==> src/rtl/stack_calc_pkg.sv <==
// Shared definitions for the stack calculator: opcodes, FSM states, default sizes
// and the button-priority decoder.
package stack_calc_pkg;

    localparam int DEF_WIDTH = 8;
    localparam int DEF_DEPTH = 8;

    typedef enum logic [2:0] {
        OP_NONE = 3'd0,
        OP_PUSH = 3'd1,
        OP_POP  = 3'd2,
        OP_ADD  = 3'd3,
        OP_SUB  = 3'd4
    } op_e;

    typedef enum logic [1:0] {
        IDLE   = 2'd0,
        POP_RD = 2'd1,
        OP_RD  = 2'd2,
        EXEC   = 2'd3
    } state_e;

    // Up beats Down beats Left beats Right when several pulses land together.
    function automatic op_e decode_op(input logic up, input logic down,
                                      input logic left, input logic right);
        op_e op;
        op = OP_NONE;
        if (up)         op = OP_PUSH;
        else if (down)  op = OP_POP;
        else if (left)  op = OP_ADD;
        else if (right) op = OP_SUB;
        return op;
    endfunction

endpackage

==> src/rtl/stack_mem.sv <==
// Operand storage: one synchronous write port, one asynchronous read port,
// contents are never reset.
module stack_mem
    import stack_calc_pkg::*;
#(
    parameter int WIDTH = DEF_WIDTH,
    parameter int DEPTH = DEF_DEPTH,
    parameter int AW    = $clog2(DEPTH)
) (
    input  logic             clk,
    input  logic             we,
    input  logic [AW-1:0]    waddr,
    input  logic [WIDTH-1:0] wdata,
    input  logic [AW-1:0]    raddr,
    output logic [WIDTH-1:0] rdata
);

    logic [WIDTH-1:0] mem [DEPTH];

    always_ff @(posedge clk) begin
        if (we) begin
            mem[waddr] <= wdata;
        end
    end

    assign rdata = mem[raddr];

endmodule

==> src/rtl/stack_calc_core.sv <==
// Stack engine: decodes button pulses into PUSH/POP/ADD/SUB, keeps the stack
// pointer and a cached top-of-stack, and reports depth and status.
module stack_calc_core
    import stack_calc_pkg::*;
#(
    parameter int WIDTH = DEF_WIDTH,
    parameter int DEPTH = DEF_DEPTH
) (
    input  logic                       CLK,
    input  logic                       RESETN,
    input  logic                       PerfectUp,
    input  logic                       PerfectDown,
    input  logic                       PerfectLeft,
    input  logic                       PerfectRight,
    input  logic [WIDTH-1:0]           SwitchValue,
    output logic [WIDTH-1:0]           Top,
    output logic [$clog2(DEPTH+1)-1:0] Depth,
    output logic                       Empty,
    output logic                       Full,
    output logic                       Busy,
    output logic                       Error
);

    localparam int SPW = $clog2(DEPTH+1);
    localparam int AW  = $clog2(DEPTH);
    localparam logic [SPW-1:0] SP_FULL = SPW'(DEPTH);
    localparam logic [SPW-1:0] SP_ONE  = SPW'(1);
    localparam logic [SPW-1:0] SP_TWO  = SPW'(2);

    state_e           state_q, state_d;
    op_e              op_q, op_d;
    logic [SPW-1:0]   sp_q, sp_d;
    logic [WIDTH-1:0] top_q, top_d;
    logic [WIDTH-1:0] b_q, b_d;
    logic             busy_q, busy_d;
    logic             err_q, err_d;

    op_e              cmd;
    logic             mem_we;
    logic [AW-1:0]    mem_waddr;
    logic [WIDTH-1:0] mem_wdata;
    logic [AW-1:0]    second_addr;
    logic [WIDTH-1:0] second_data;
    logic [WIDTH-1:0] alu_out;

    function automatic logic [WIDTH-1:0] alu(input op_e op,
                                             input logic [WIDTH-1:0] second,
                                             input logic [WIDTH-1:0] top);
        logic [WIDTH-1:0] res;
        if (op == OP_SUB) res = second - top;
        else              res = second + top;
        return res;
    endfunction

    assign cmd         = decode_op(PerfectUp, PerfectDown, PerfectLeft, PerfectRight);
    // The only entry ever read is the one under the top, mem[SP-2].
    assign second_addr = sp_q[AW-1:0] - AW'(2);
    assign alu_out     = alu(op_q, b_q, top_q);

    always_comb begin
        state_d   = state_q;
        op_d      = op_q;
        sp_d      = sp_q;
        top_d     = top_q;
        b_d       = b_q;
        busy_d    = busy_q;
        err_d     = err_q;
        mem_we    = 1'b0;
        mem_waddr = sp_q[AW-1:0];
        mem_wdata = SwitchValue;

        case (state_q)
            IDLE: begin
                case (cmd)
                    OP_PUSH: begin
                        if (sp_q == SP_FULL) begin
                            err_d = 1'b1;
                        end else begin
                            err_d     = 1'b0;
                            mem_we    = 1'b1;
                            mem_waddr = sp_q[AW-1:0];
                            mem_wdata = SwitchValue;
                            top_d     = SwitchValue;
                            sp_d      = sp_q + SP_ONE;
                        end
                    end
                    OP_POP: begin
                        if (sp_q == '0) begin
                            err_d = 1'b1;
                        end else begin
                            err_d   = 1'b0;
                            busy_d  = 1'b1;
                            state_d = POP_RD;
                        end
                    end
                    OP_ADD, OP_SUB: begin
                        if (sp_q < SP_TWO) begin
                            err_d = 1'b1;
                        end else begin
                            err_d   = 1'b0;
                            op_d    = cmd;
                            busy_d  = 1'b1;
                            state_d = OP_RD;
                        end
                    end
                    default: ;
                endcase
            end
            POP_RD: begin
                top_d   = (sp_q == SP_ONE) ? '0 : second_data;
                sp_d    = sp_q - SP_ONE;
                busy_d  = 1'b0;
                state_d = IDLE;
            end
            OP_RD: begin
                b_d     = second_data;
                state_d = EXEC;
            end
            EXEC: begin
                // The result replaces the second operand, which becomes the new top.
                mem_we    = 1'b1;
                mem_waddr = second_addr;
                mem_wdata = alu_out;
                top_d     = alu_out;
                sp_d      = sp_q - SP_ONE;
                busy_d    = 1'b0;
                state_d   = IDLE;
            end
            default: begin
                busy_d  = 1'b0;
                state_d = IDLE;
            end
        endcase

        // A reset edge must not complete a pending write.
        if (!RESETN) begin
            mem_we = 1'b0;
        end
    end

    always_ff @(posedge CLK) begin
        if (!RESETN) begin
            state_q <= IDLE;
            op_q    <= OP_NONE;
            sp_q    <= '0;
            top_q   <= '0;
            busy_q  <= 1'b0;
            err_q   <= 1'b0;
        end else begin
            state_q <= state_d;
            op_q    <= op_d;
            sp_q    <= sp_d;
            top_q   <= top_d;
            busy_q  <= busy_d;
            err_q   <= err_d;
        end
        b_q <= b_d;
    end

    stack_mem #(
        .WIDTH (WIDTH),
        .DEPTH (DEPTH),
        .AW    (AW)
    ) u_mem (
        .clk   (CLK),
        .we    (mem_we),
        .waddr (mem_waddr),
        .wdata (mem_wdata),
        .raddr (second_addr),
        .rdata (second_data)
    );

    assign Top   = top_q;
    assign Depth = sp_q;
    assign Empty = (sp_q == '0);
    assign Full  = (sp_q == SP_FULL);
    assign Busy  = busy_q;
    assign Error = err_q;

endmodule

==> config.mk <==
export PLATFORM = ihp-sg13g2
export DESIGN_NAME = stack_calc_core
export DESIGN_NICKNAME = d
export VERILOG_FILES = /design/src/rtl/stack_calc_pkg.sv /design/src/rtl/stack_mem.sv /design/src/rtl/stack_calc_core.sv
export SDC_FILE = /design/constraint.sdc
export NUM_CORES = 1
export LEC_CHECK = 0
export BUFFER_PORTS_ARGS = -buffer_cell sg13g2_buf_4
export CAP_MARGIN = 30
export CORE_MARGIN = 17
export CORE_UTILIZATION = 30
export DETAILED_ROUTE_END_ITERATION = 7
export PLACE_DENSITY = 0.52
export SYNTH_ARGS = -nofsm -noshare
export SYNTH_HDL_FRONTEND = slang
export SYNTH_SLANG_ARGS = --single-unit
==> constraint.sdc <==
create_clock -name CLK -period 1.61 [get_ports CLK]
set_input_delay 0.2415 -clock CLK [delete_from_list [all_inputs] [get_ports CLK]]
set_output_delay 0.2415 -clock CLK [all_outputs]
set_load 0.05 [all_outputs]
* After elaboration in Yosys (flattened, before gate mapping) *
Memories as Yosys holds them, arrays and structs flattened.
Cells that the tools add are included.

storage, ports and cells
  bits in registers = 27
  RAM bits = 64
  bits of input ports = 14
  logic and storage cells = 75
  memories kept = 1

cells by class
  $add $sub $neg = 5
  magnitude comparators = 1
  equal/unequal tests = 15
  muxes and demuxes = 32
  bitwise gates (word level) = 1
  reductions and logical operators = 13

memory list
  memory     words  bits a word  read ports  clocked after Yosys merged registers in  write ports  RTL line         text
  u_mem.mem  8      8            1           0                                        1            stack_mem.sv:18  logic [WIDTH-1:0] mem [DEPTH];

operator list
  kind                 count
  $mux 8               5
  $pmux 8 s3           1
  $mux 3               5
  $reduce_and 3->1     4
  $mux 1               10
  $add 8x8->8          1
  $mux 4               2
  $pmux 4 s2           1
  $sub 8x8->8          1
  $eq 3x2->1 const B   2
  $eq 3x3->1 const B   2
  $ne 3x3->1 const B   2
  $pmux 1 s2           3
  $pmux 2 s3           1
  $reduce_bool 3->1    2
  $add 4x1->4 const B  1
  $eq 2x2->1 const B   2
  $eq 4x1->1 const B   1
  $eq 4x4->1 const B   1
  $logic_not 4->1      1
  $lt 4x2->1 const B   1
  $mux 2               2
  $pmux 2 s2           1
  $reduce_and 4->1     1
  other kinds (13)     14

* Logic depth before layout (Yosys ltp) *
Gate-level depths: netlist of run 1.

  word-level depth = 10
  depth in mapped cells = 13

* Hierarchy *
Synthesis of run 1 repeated with hierarchy kept, for this count alone.

second synthesis, totals
  cell total of the unflattened synthesis = 475
  area total of the unflattened synthesis = 9,309.5 µm²

modules (own cells, without submodules)
  module           instances  cells an instance  area an instance (µm²)
  stack_mem        1          175                5,370.6
  stack_calc_core  1          300                3,938.9

* Least setup slack after synthesis of run 1 *
OpenSTA, ideal clock, no wires.

  path kind = flip-flop to flip-flop
  from = reg top_q[0] (netlist: Top[0])
  to = mem u_mem.mem[3][6] in the netlist's numbering
  arrival time = 1,805 ps
  required time = 1,492 ps
  slack = -313 ps
  stages on the path, launching flop included = 12
  buffers on the path = 2
  period minus slack after synthesis = 1,923 ps
  path through = dfrbpq_1 buf_8 nor4_2 a21oi_1 mux2_1 nand4_1 o21ai_1 o21ai_1 mux2_1 a221oi_1 buf_4 mux2_2

on the way
  word-level cells in the longest chain between the ends = 3
  elaborated cells on any way between the ends = 4
  those cells by class = add/sub (2); mux (2)

ends and longest elaborated chain
  item                                               RTL line                                      text
  from (decl)                                        stack_calc_core.sv:33                         logic [WIDTH-1:0] top_q, top_d;
  from (signal assigned)                             stack_calc_core.sv:153                        top_q <= top_d;
  $add 8x8->8 / $sub 8x8->8 (equally long branches)  stack_calc_core.sv:51, stack_calc_core.sv:50
  $mux 8 (*)                                         stack_calc_core.sv:50                         if (op == OP_SUB) res = second - top;
  $mux 8 (*)                                         n/a
  to (decl)                                          stack_mem.sv:18

Every way passes the cells marked *; elsewhere a longest branch is shown, timed or not.

* Worst setup path in the final report of run 1 *
  from = reg op_q[2]
  to = mem u_mem.mem[4][6] in the netlist's numbering

on the way
  word-level cells in the longest chain between the ends = 3

ends and longest elaborated chain
  item                    RTL line                text
  from (decl)             stack_calc_core.sv:31   op_e op_q, op_d;
  from (signal assigned)  stack_calc_core.sv:151  op_q <= op_d;
  $eq 3x3->1              stack_calc_core.sv:50
  $mux 8                  stack_calc_core.sv:50
  $mux 8                  n/a

No other way between the ends.

==> results of run 1 <==
-- state kept, by name, indices dropped and copies added, names as in the netlist --
signal     flops
Depth          4
op_q           3
Top            8
Busy           1
b_q            8
u_mem.mem     64
Error          1
state_q        2
-- critical path: stages, from the launching register on --
cell	delay [ns]
sg13g2_dfrbpq_1	0.17
sg13g2_nor2b_2	0.11
sg13g2_buf_2	0.10
sg13g2_and4_1	0.09
sg13g2_o21ai_1	0.17
sg13g2_nand4_1	0.18
sg13g2_o21ai_1	0.21
sg13g2_o21ai_1	0.13
sg13g2_mux2_1	0.14
sg13g2_a221oi_1	0.17
sg13g2_buf_2	0.17
sg13g2_mux2_1	0.12
-- final cells by class --
type,instances,area (sq um)
clock buffers,17,749
clock inverters,5,27.2
fillers,2011,19700
inverters,24,132
multi-input cells,403,4740
flip-flops and latches,91,4470
tie cells,91,660
repair buffers,162,1550
-- timing repair --
action	4_1_cts	5_1_grt
pin swaps	22	8
setup buffers	14	0
resized for setup	14	5
endpoints found under the setup margin	52	67
endpoints found under the hold margin	0	0
-- power by group --
group	switching, W	internal, W
Clock	0.000701	0.00150
Sequential	0.000284	0.00400
Combinational	0.00141	0.00134
Total	0.00239	0.00683
-- cells in the final DEF, fill, tap and decap left out, types with 12 or more instances in the layout --
| master | instances |
|---|---|
| sg13g2_xnor2_1 | 21 |
| sg13g2_buf_2 | 19 |
| sg13g2_a21oi_1 | 30 |
| sg13g2_a221oi_1 | 21 |
| sg13g2_nand2b_1 | 12 |
| sg13g2_nand2_1 | 40 |
| sg13g2_inv_1 | 28 |
| sg13g2_nor2_1 | 54 |
| sg13g2_buf_1 | 104 |
| sg13g2_mux2_1 | 63 |
| sg13g2_and2_1 | 16 |
| sg13g2_buf_16 | 16 |
| sg13g2_tiehi | 91 |
| sg13g2_buf_4 | 33 |
| sg13g2_o21ai_1 | 49 |
| sg13g2_a22oi_1 | 20 |
| sg13g2_dfrbpq_1 | 87 |
-- worst min-delay path by stage --
stage | to | slack, ns | depth (start not counted)
CTS | Error | 0.13 | 3
finish | Top[7] | 0.15 | 3
global placement | u_mem.mem[0][4] | 0.27 | 2
global route | Error | 0.13 | 3
floorplan | u_mem.mem[0][4] | 0.26 | 2
detailed placement | u_mem.mem[2][4] | 0.28 | 2
-- metal layers --
layer / vias up / part of all wire
Metal5: - / 0
Metal4: 0 / 0.038
Metal3: 104 / 0.44
Metal2: 2145 / 0.52
Metal1: 2425 / -
-- through the flow --
step | setup TNS [ns] | total power (W) | hold slack, ns | setup WS (ns)
3_5_place_dp | -8.10 | 0.00692 | 0.278 | -0.259
4_1_cts | -8.73 | 0.00928 | 0.127 | -0.253
5_1_grt | -16.66 | 0.00970 | 0.127 | -0.401
6_report | -7.91 | 0.00922 | 0.150 | -0.269
3_3_place_gp | -7.29 | 0.00687 | 0.273 | -0.259
2_1_floorplan | -3.22 | 0.00614 | 0.262 | -0.231
-- logic make-up after synthesis --
group                  synth area share
AND/OR/NAND/NOR                   0.146
AO/OA/AOI/OAI                     0.148
flip-flops                        0.457
buffers and inverters            0.0655
multiplexers                      0.147
XOR/XNOR                         0.0357
other                          0.000744
==> results.cfg, run 1 <==
[outcome]
run_status = complete, but fails checks
failed_checks = max-fanout violations, negative setup slack

[grt]
grt.metal2_usage = 0.151
gr-usage-all-layers = 0.0619
grt_pass1_wl_microns = 32300
gr-max-usage-layer = Metal2
via_count_of_the_first_global_routing_pass = 4880
antenna_found_initial = 0
metal3_usage = 0.0996
grt_max_degree = 17
grt.overflow.total = 0
grt.metal4_usage = 0.00306

[timing]
max-slew-margin-rel = 0.837
clock-skew-final_ns = 0.00497
timing_max_transition_violations_final = 0
fanout_violations = 1
final.period_utilization = 1.17
finalCriticalPeriod_ns = 1.88
timing.final.setup_violations = 52
fmax_mhz = 532
rsz0062_at_grt = true
actual_slew_at_the_worst_max_slew_pin_ns = 0.407
timing.final.hold_violations = 0
finalWorstSetupSlack_ns = -0.269

[worst_setup_path]
critical_path.reg2reg.endpoint = u_mem.mem[4][6]
rrSetupSlack_ns = -0.27
crit-reg2reg-launch = op_q[2]
timing.critical_path.to = u_mem.mem[4][6]
cp_max_fo = 8
cp-startpoint = op_q[2]
critical_path.startpoint_type = register
worst_r2r_path_depth = 11
crit_type = reg -> reg
worstSetupEndpointType = register
worstPathArrival_ns = 2.06
cp_data_required_time_ns = 1.79

[floorplan]
die_y_microns = 214
start_util = 0.305
area_of_the_core_sq_um = 32000
rows = 47
horizontal_extent_of_the_die_microns = 214
floorplan.io_pins = 30
die_footprint_sq_um = 45900
n_tap_cell = 0

[synthesis]
synthesis.area_sq_um = 9750
post_synthesis_cell_type_with_the_largest_combined_area = sg13g2_dfrbpq_1
area_share_of_the_leading_cell_type_in_the_synthesized_netlist = 0.457
yosys_warnings = 1
primary_flip_flop_cell_chosen_by_synthesis_mapping = sg13g2_dfrbpq_1
post-synth-top-count-cell = sg13g2_dfrbpq_1
synth-seq-cells = 91
ranking_of_synthesized_cells_by_instance_count = 91 x sg13g2_dfrbpq_1, 63 x sg13g2_mux2_1, 56 x sg13g2_nor2_1
synth_sequential_area_ratio = 0.457
syn-instance-count = 570
postSynthAreaPerCell_sq_um = 17.1
synth.area.top_cells = sg13g2_dfrbpq_1 46%, sg13g2_mux2_1 12%, sg13g2_o21ai_1 4.6%
ys_types = 37

[final_layout]
num_antenna_cells = 0
share_of_cells_above_drive_strength_1 = 0.131
final_design_area_no_fill_sq_um = 12300
finalNetCount = 804
synthToLayoutAreaGrowth_pct = 26.3
layoutNonFillerInstCount = 793
finish.utilization = 0.385

[placed_design]
dp.cells = 760
place.port_buffers = 29
gpl_wtd_cong = 0.446
placed_area_sq_um = 11400
dp_hpwl_microns = 15900

[clock_tree]
tritoncts = done
cts.root.buffer_cell = sg13g2_buf_8
clk_latency_ns = 0.30
cts_buffers = 17
hold_fix_buffer_count_after_cts = 0
clockBufferDepth = 2
worst_setup_hold_path_clk_slew_ns = 0.03
cts.sink_count = 91
h_tree_depth = 4

[routing]
drt-total-wl_microns = 20300
detailedRoute.firstPassIterationCount = 4
drt_iter0_markers = 313
metal3_length_microns = 9020
post_drt_wl_per_cell_microns = 25.7
post_detailed_route_via_to_cell_ratio = 5.89
metal4WireLength_microns = 767
metal2_length_microns = 10600
drcViolationCount = 0
final_antenna_net_count = 0
route.vias.total = 4674

[hold_path]
hold_path_startpoint = RESETN
hold_path.class = in -> reg

[power]
power.density_cell_area_nw_per_um2 = 749
total_leakage_power_nw = 1300
irDropWorstVdd_uv = 12900

[job]
drv_cap = 0
Note: power is estimated with default switching activity, not from simulation.
==> inputs of run 2 (changes only) <==
--- a/config.mk
+++ b/config.mk
@@ -7,7 +7,7 @@
 export LEC_CHECK = 0
 export BUFFER_PORTS_ARGS = -buffer_cell sg13g2_buf_4
 export CAP_MARGIN = 30
-export CORE_MARGIN = 17
+export CORE_MARGIN = 20
 export CORE_UTILIZATION = 30
 export DETAILED_ROUTE_END_ITERATION = 7
 export PLACE_DENSITY = 0.52
==> results.cfg, run 2 (synthesis gave the netlist of run 1 again) <==
[power]
power_w = 0.00951
total_leakage_power_nw = 1230
irDropWorstVdd_uv = 13200
power.density_cell_area_nw_per_um2 = 749

[routing]
detailedRoute.firstPassIterationCount = 4
route.vias.total = 4708
post_detailed_route_via_to_cell_ratio = 5.74
drt_iter0_markers = 278
final_antenna_net_count = 0
post_drt_wl_per_cell_microns = 24.9
drt-total-wl_microns = 20400
drcViolationCount = 0

[final_layout]
finalNetCount = 821
largest_reg_flops = 64
fill_cells = 1994
mostFrequentLayoutCells = 113 x sg13g2_buf_1, 91 x sg13g2_tiehi, 85 x sg13g2_dfrbpq_1, 62 x sg13g2_mux2_1, 52 x sg13g2_nor2_1
synthToLayoutAreaGrowth_pct = 30.2
largest_register = u_mem.mem
final_design_area_no_fill_sq_um = 12700
layoutNonFillerInstCount = 820
most_common_library_cell_in_the_layout_ignoring_fill_and_taps = sg13g2_buf_1
num_antenna_cells = 0
share_of_cells_above_drive_strength_1 = 0.174

[placed_design]
placed_area_sq_um = 11500
dp.cells = 770
place.port_buffers = 29
dp_hpwl_microns = 16000
gpl_wtd_cong = 0.459

[grt]
grt_pass1_wl_microns = 31900
grt_max_degree = 17
grt.overflow.total = 0
antenna_found_initial = 0
via_count_of_the_first_global_routing_pass = 4908
gr-usage-all-layers = 0.0577

[floorplan]
die_footprint_sq_um = 48500
n_tap_cell = 0
horizontal_extent_of_the_die_microns = 220
die_y_microns = 220
area_of_the_core_sq_um = 31300
start_util = 0.312
rows = 46
floorplan.io_pins = 30

[timing]
timing_max_transition_violations_final = 0
finalCriticalPeriod_ns = 1.88
rsz0062_at_grt = true
clock-skew-final_ns = 0.00438
max-slew-margin-rel = 0.851
fmax_mhz = 531
timing.final.hold_violations = 0
final.period_utilization = 1.17
actual_slew_at_the_worst_max_slew_pin_ns = 0.374
finalWorstSetupSlack_ns = -0.275
timing.final.setup_violations = 44
fanout_violations = 1

[clock_tree]
hold_fix_buffer_count_after_cts = 0
tritoncts = done
cts.sink_count = 91
h_tree_depth = 4
cts_buffers = 17
cts.root.buffer_cell = sg13g2_buf_8
clockBufferDepth = 2
worst_setup_hold_path_clk_slew_ns = 0.03
clk_latency_ns = 0.30

[worst_setup_path]
crit-reg2reg-launch = op_q[2]
critPathMaxStageDelay_ns = 0.26
cell_with_the_largest_stage_delay_on_the_worst_path = sg13g2_or4_2
cp_max_fo = 8
rrSetupSlack_ns = -0.27
crit_type = reg -> reg
worstSetupEndpointType = register
worstPathArrival_ns = 2.07
cp_data_required_time_ns = 1.80
critical_path.reg2reg.endpoint = u_mem.mem[3][6]
path_cells = nor2b_2, and2_2, buf_1, buf_2, or4_2, a21o_1, o21ai_1, buf_2, a21o_1, a21oi_2, a221oi_1, buf_4, mux2_2
worst_r2r_path_depth = 13
gate_family_responsible_for_the_most_delay_along_the_worst_path = compound AO/OA/AOI/OAI gates
critical_path.startpoint_type = register
cp.buffers_inverters = 4

[outcome]
failed_checks = max-fanout violations, negative setup slack
run_status = complete, but fails checks

[hold_path]
min_delay_path_depth = 3
hold_path.class = in -> reg
hold-path-endpoint = Top[1]
hold_path_startpoint = RESETN

[job]
drv_cap = 0
[run 2: cell count changes in the layout (fill, tap and decap cells not counted), moves of 3 or more]
cell            delta
sg13g2_buf_2      +13
sg13g2_a21oi_1    -10
sg13g2_a21oi_2    +10
sg13g2_buf_1       +9
sg13g2_nand2_1     -4
sg13g2_nand2_2     +4
sg13g2_buf_8       +3
[run 2: metrics by stage]
stage / TNS (ns) / utilization / hold WS [ns] / setup slack [ns]
3_5_place_dp: -8.19 / 0.366 / 0.280 / -0.268
5_1_grt: -13.89 / 0.406 / 0.129 / -0.399
2_1_floorplan: -3.22 / - / 0.262 / -0.231
4_1_cts: -6.36 / 0.401 / 0.136 / -0.218
6_report: -8.16 / 0.406 / 0.151 / -0.275
3_3_place_gp: -6.97 / 0.366 / 0.273 / -0.232
[run 2: report_power, final]
part / switching, W / internal, W / total [W]
registers: 0.000272 / 0.00400 / 0.00427
clock network: 0.000724 / 0.00157 / 0.00229
logic: 0.00146 / 0.00149 / 0.00295
total: 0.00246 / 0.00705 / 0.00951
[run 2: area by class of cell]
type / instances / area, sq um / share of cell area
flip-flops and latches: 91 / 4470 / 0.352
clock inverters: 5 / 27.2 / 0.00214
tie cells: 91 / 660 / 0.0520
clock buffers: 27 / 822 / 0.0647
inverters: 24 / 132 / 0.0104
repair buffers: 179 / 1760 / 0.138
multi-input cells: 403 / 4830 / 0.381
[run 2: worst max path at each step]
stage / startpoint / endpoint / slack [ns] / cells past startpoint
4_1_cts: op_q[2] / u_mem.mem[6][6] / -0.22 / 11
2_1_floorplan: Top[3] / u_mem.mem[3][6] / -0.23 / 11
5_1_grt: op_q[2] / u_mem.mem[0][6] / -0.40 / 11
3_5_place_dp: op_q[2] / u_mem.mem[0][6] / -0.27 / 12
6_report: op_q[2] / u_mem.mem[3][6] / -0.27 / 13
3_3_place_gp: Top[1] / u_mem.mem[3][6] / -0.23 / 11
[run 2: what timing repair did]
action,4_1_cts,5_1_grt
endpoints found under the setup margin,52,62
pin swaps,23,22
setup buffers,15,13
endpoints found under the hold margin,0,0
resized for setup,23,28
[run 2: worst min-delay path, delay by kind of cell]
kind	cells	cell delay, ns
buffers and inverters	1	0.09
AOI/OAI and AO/OA	1	0.05
and+or+nand+nor	1	0.03
[run 2: per-layer routing]
metal | global-route usage | up-vias | wire, microns
Metal1 | - | 2465 | -
Metal2 | 0.146 | 2135 | 11000
Metal3 | 0.0892 | 108 | 8860
Metal4 | 0.00174 | 0 | 630
Metal5 | 0 | - | 0
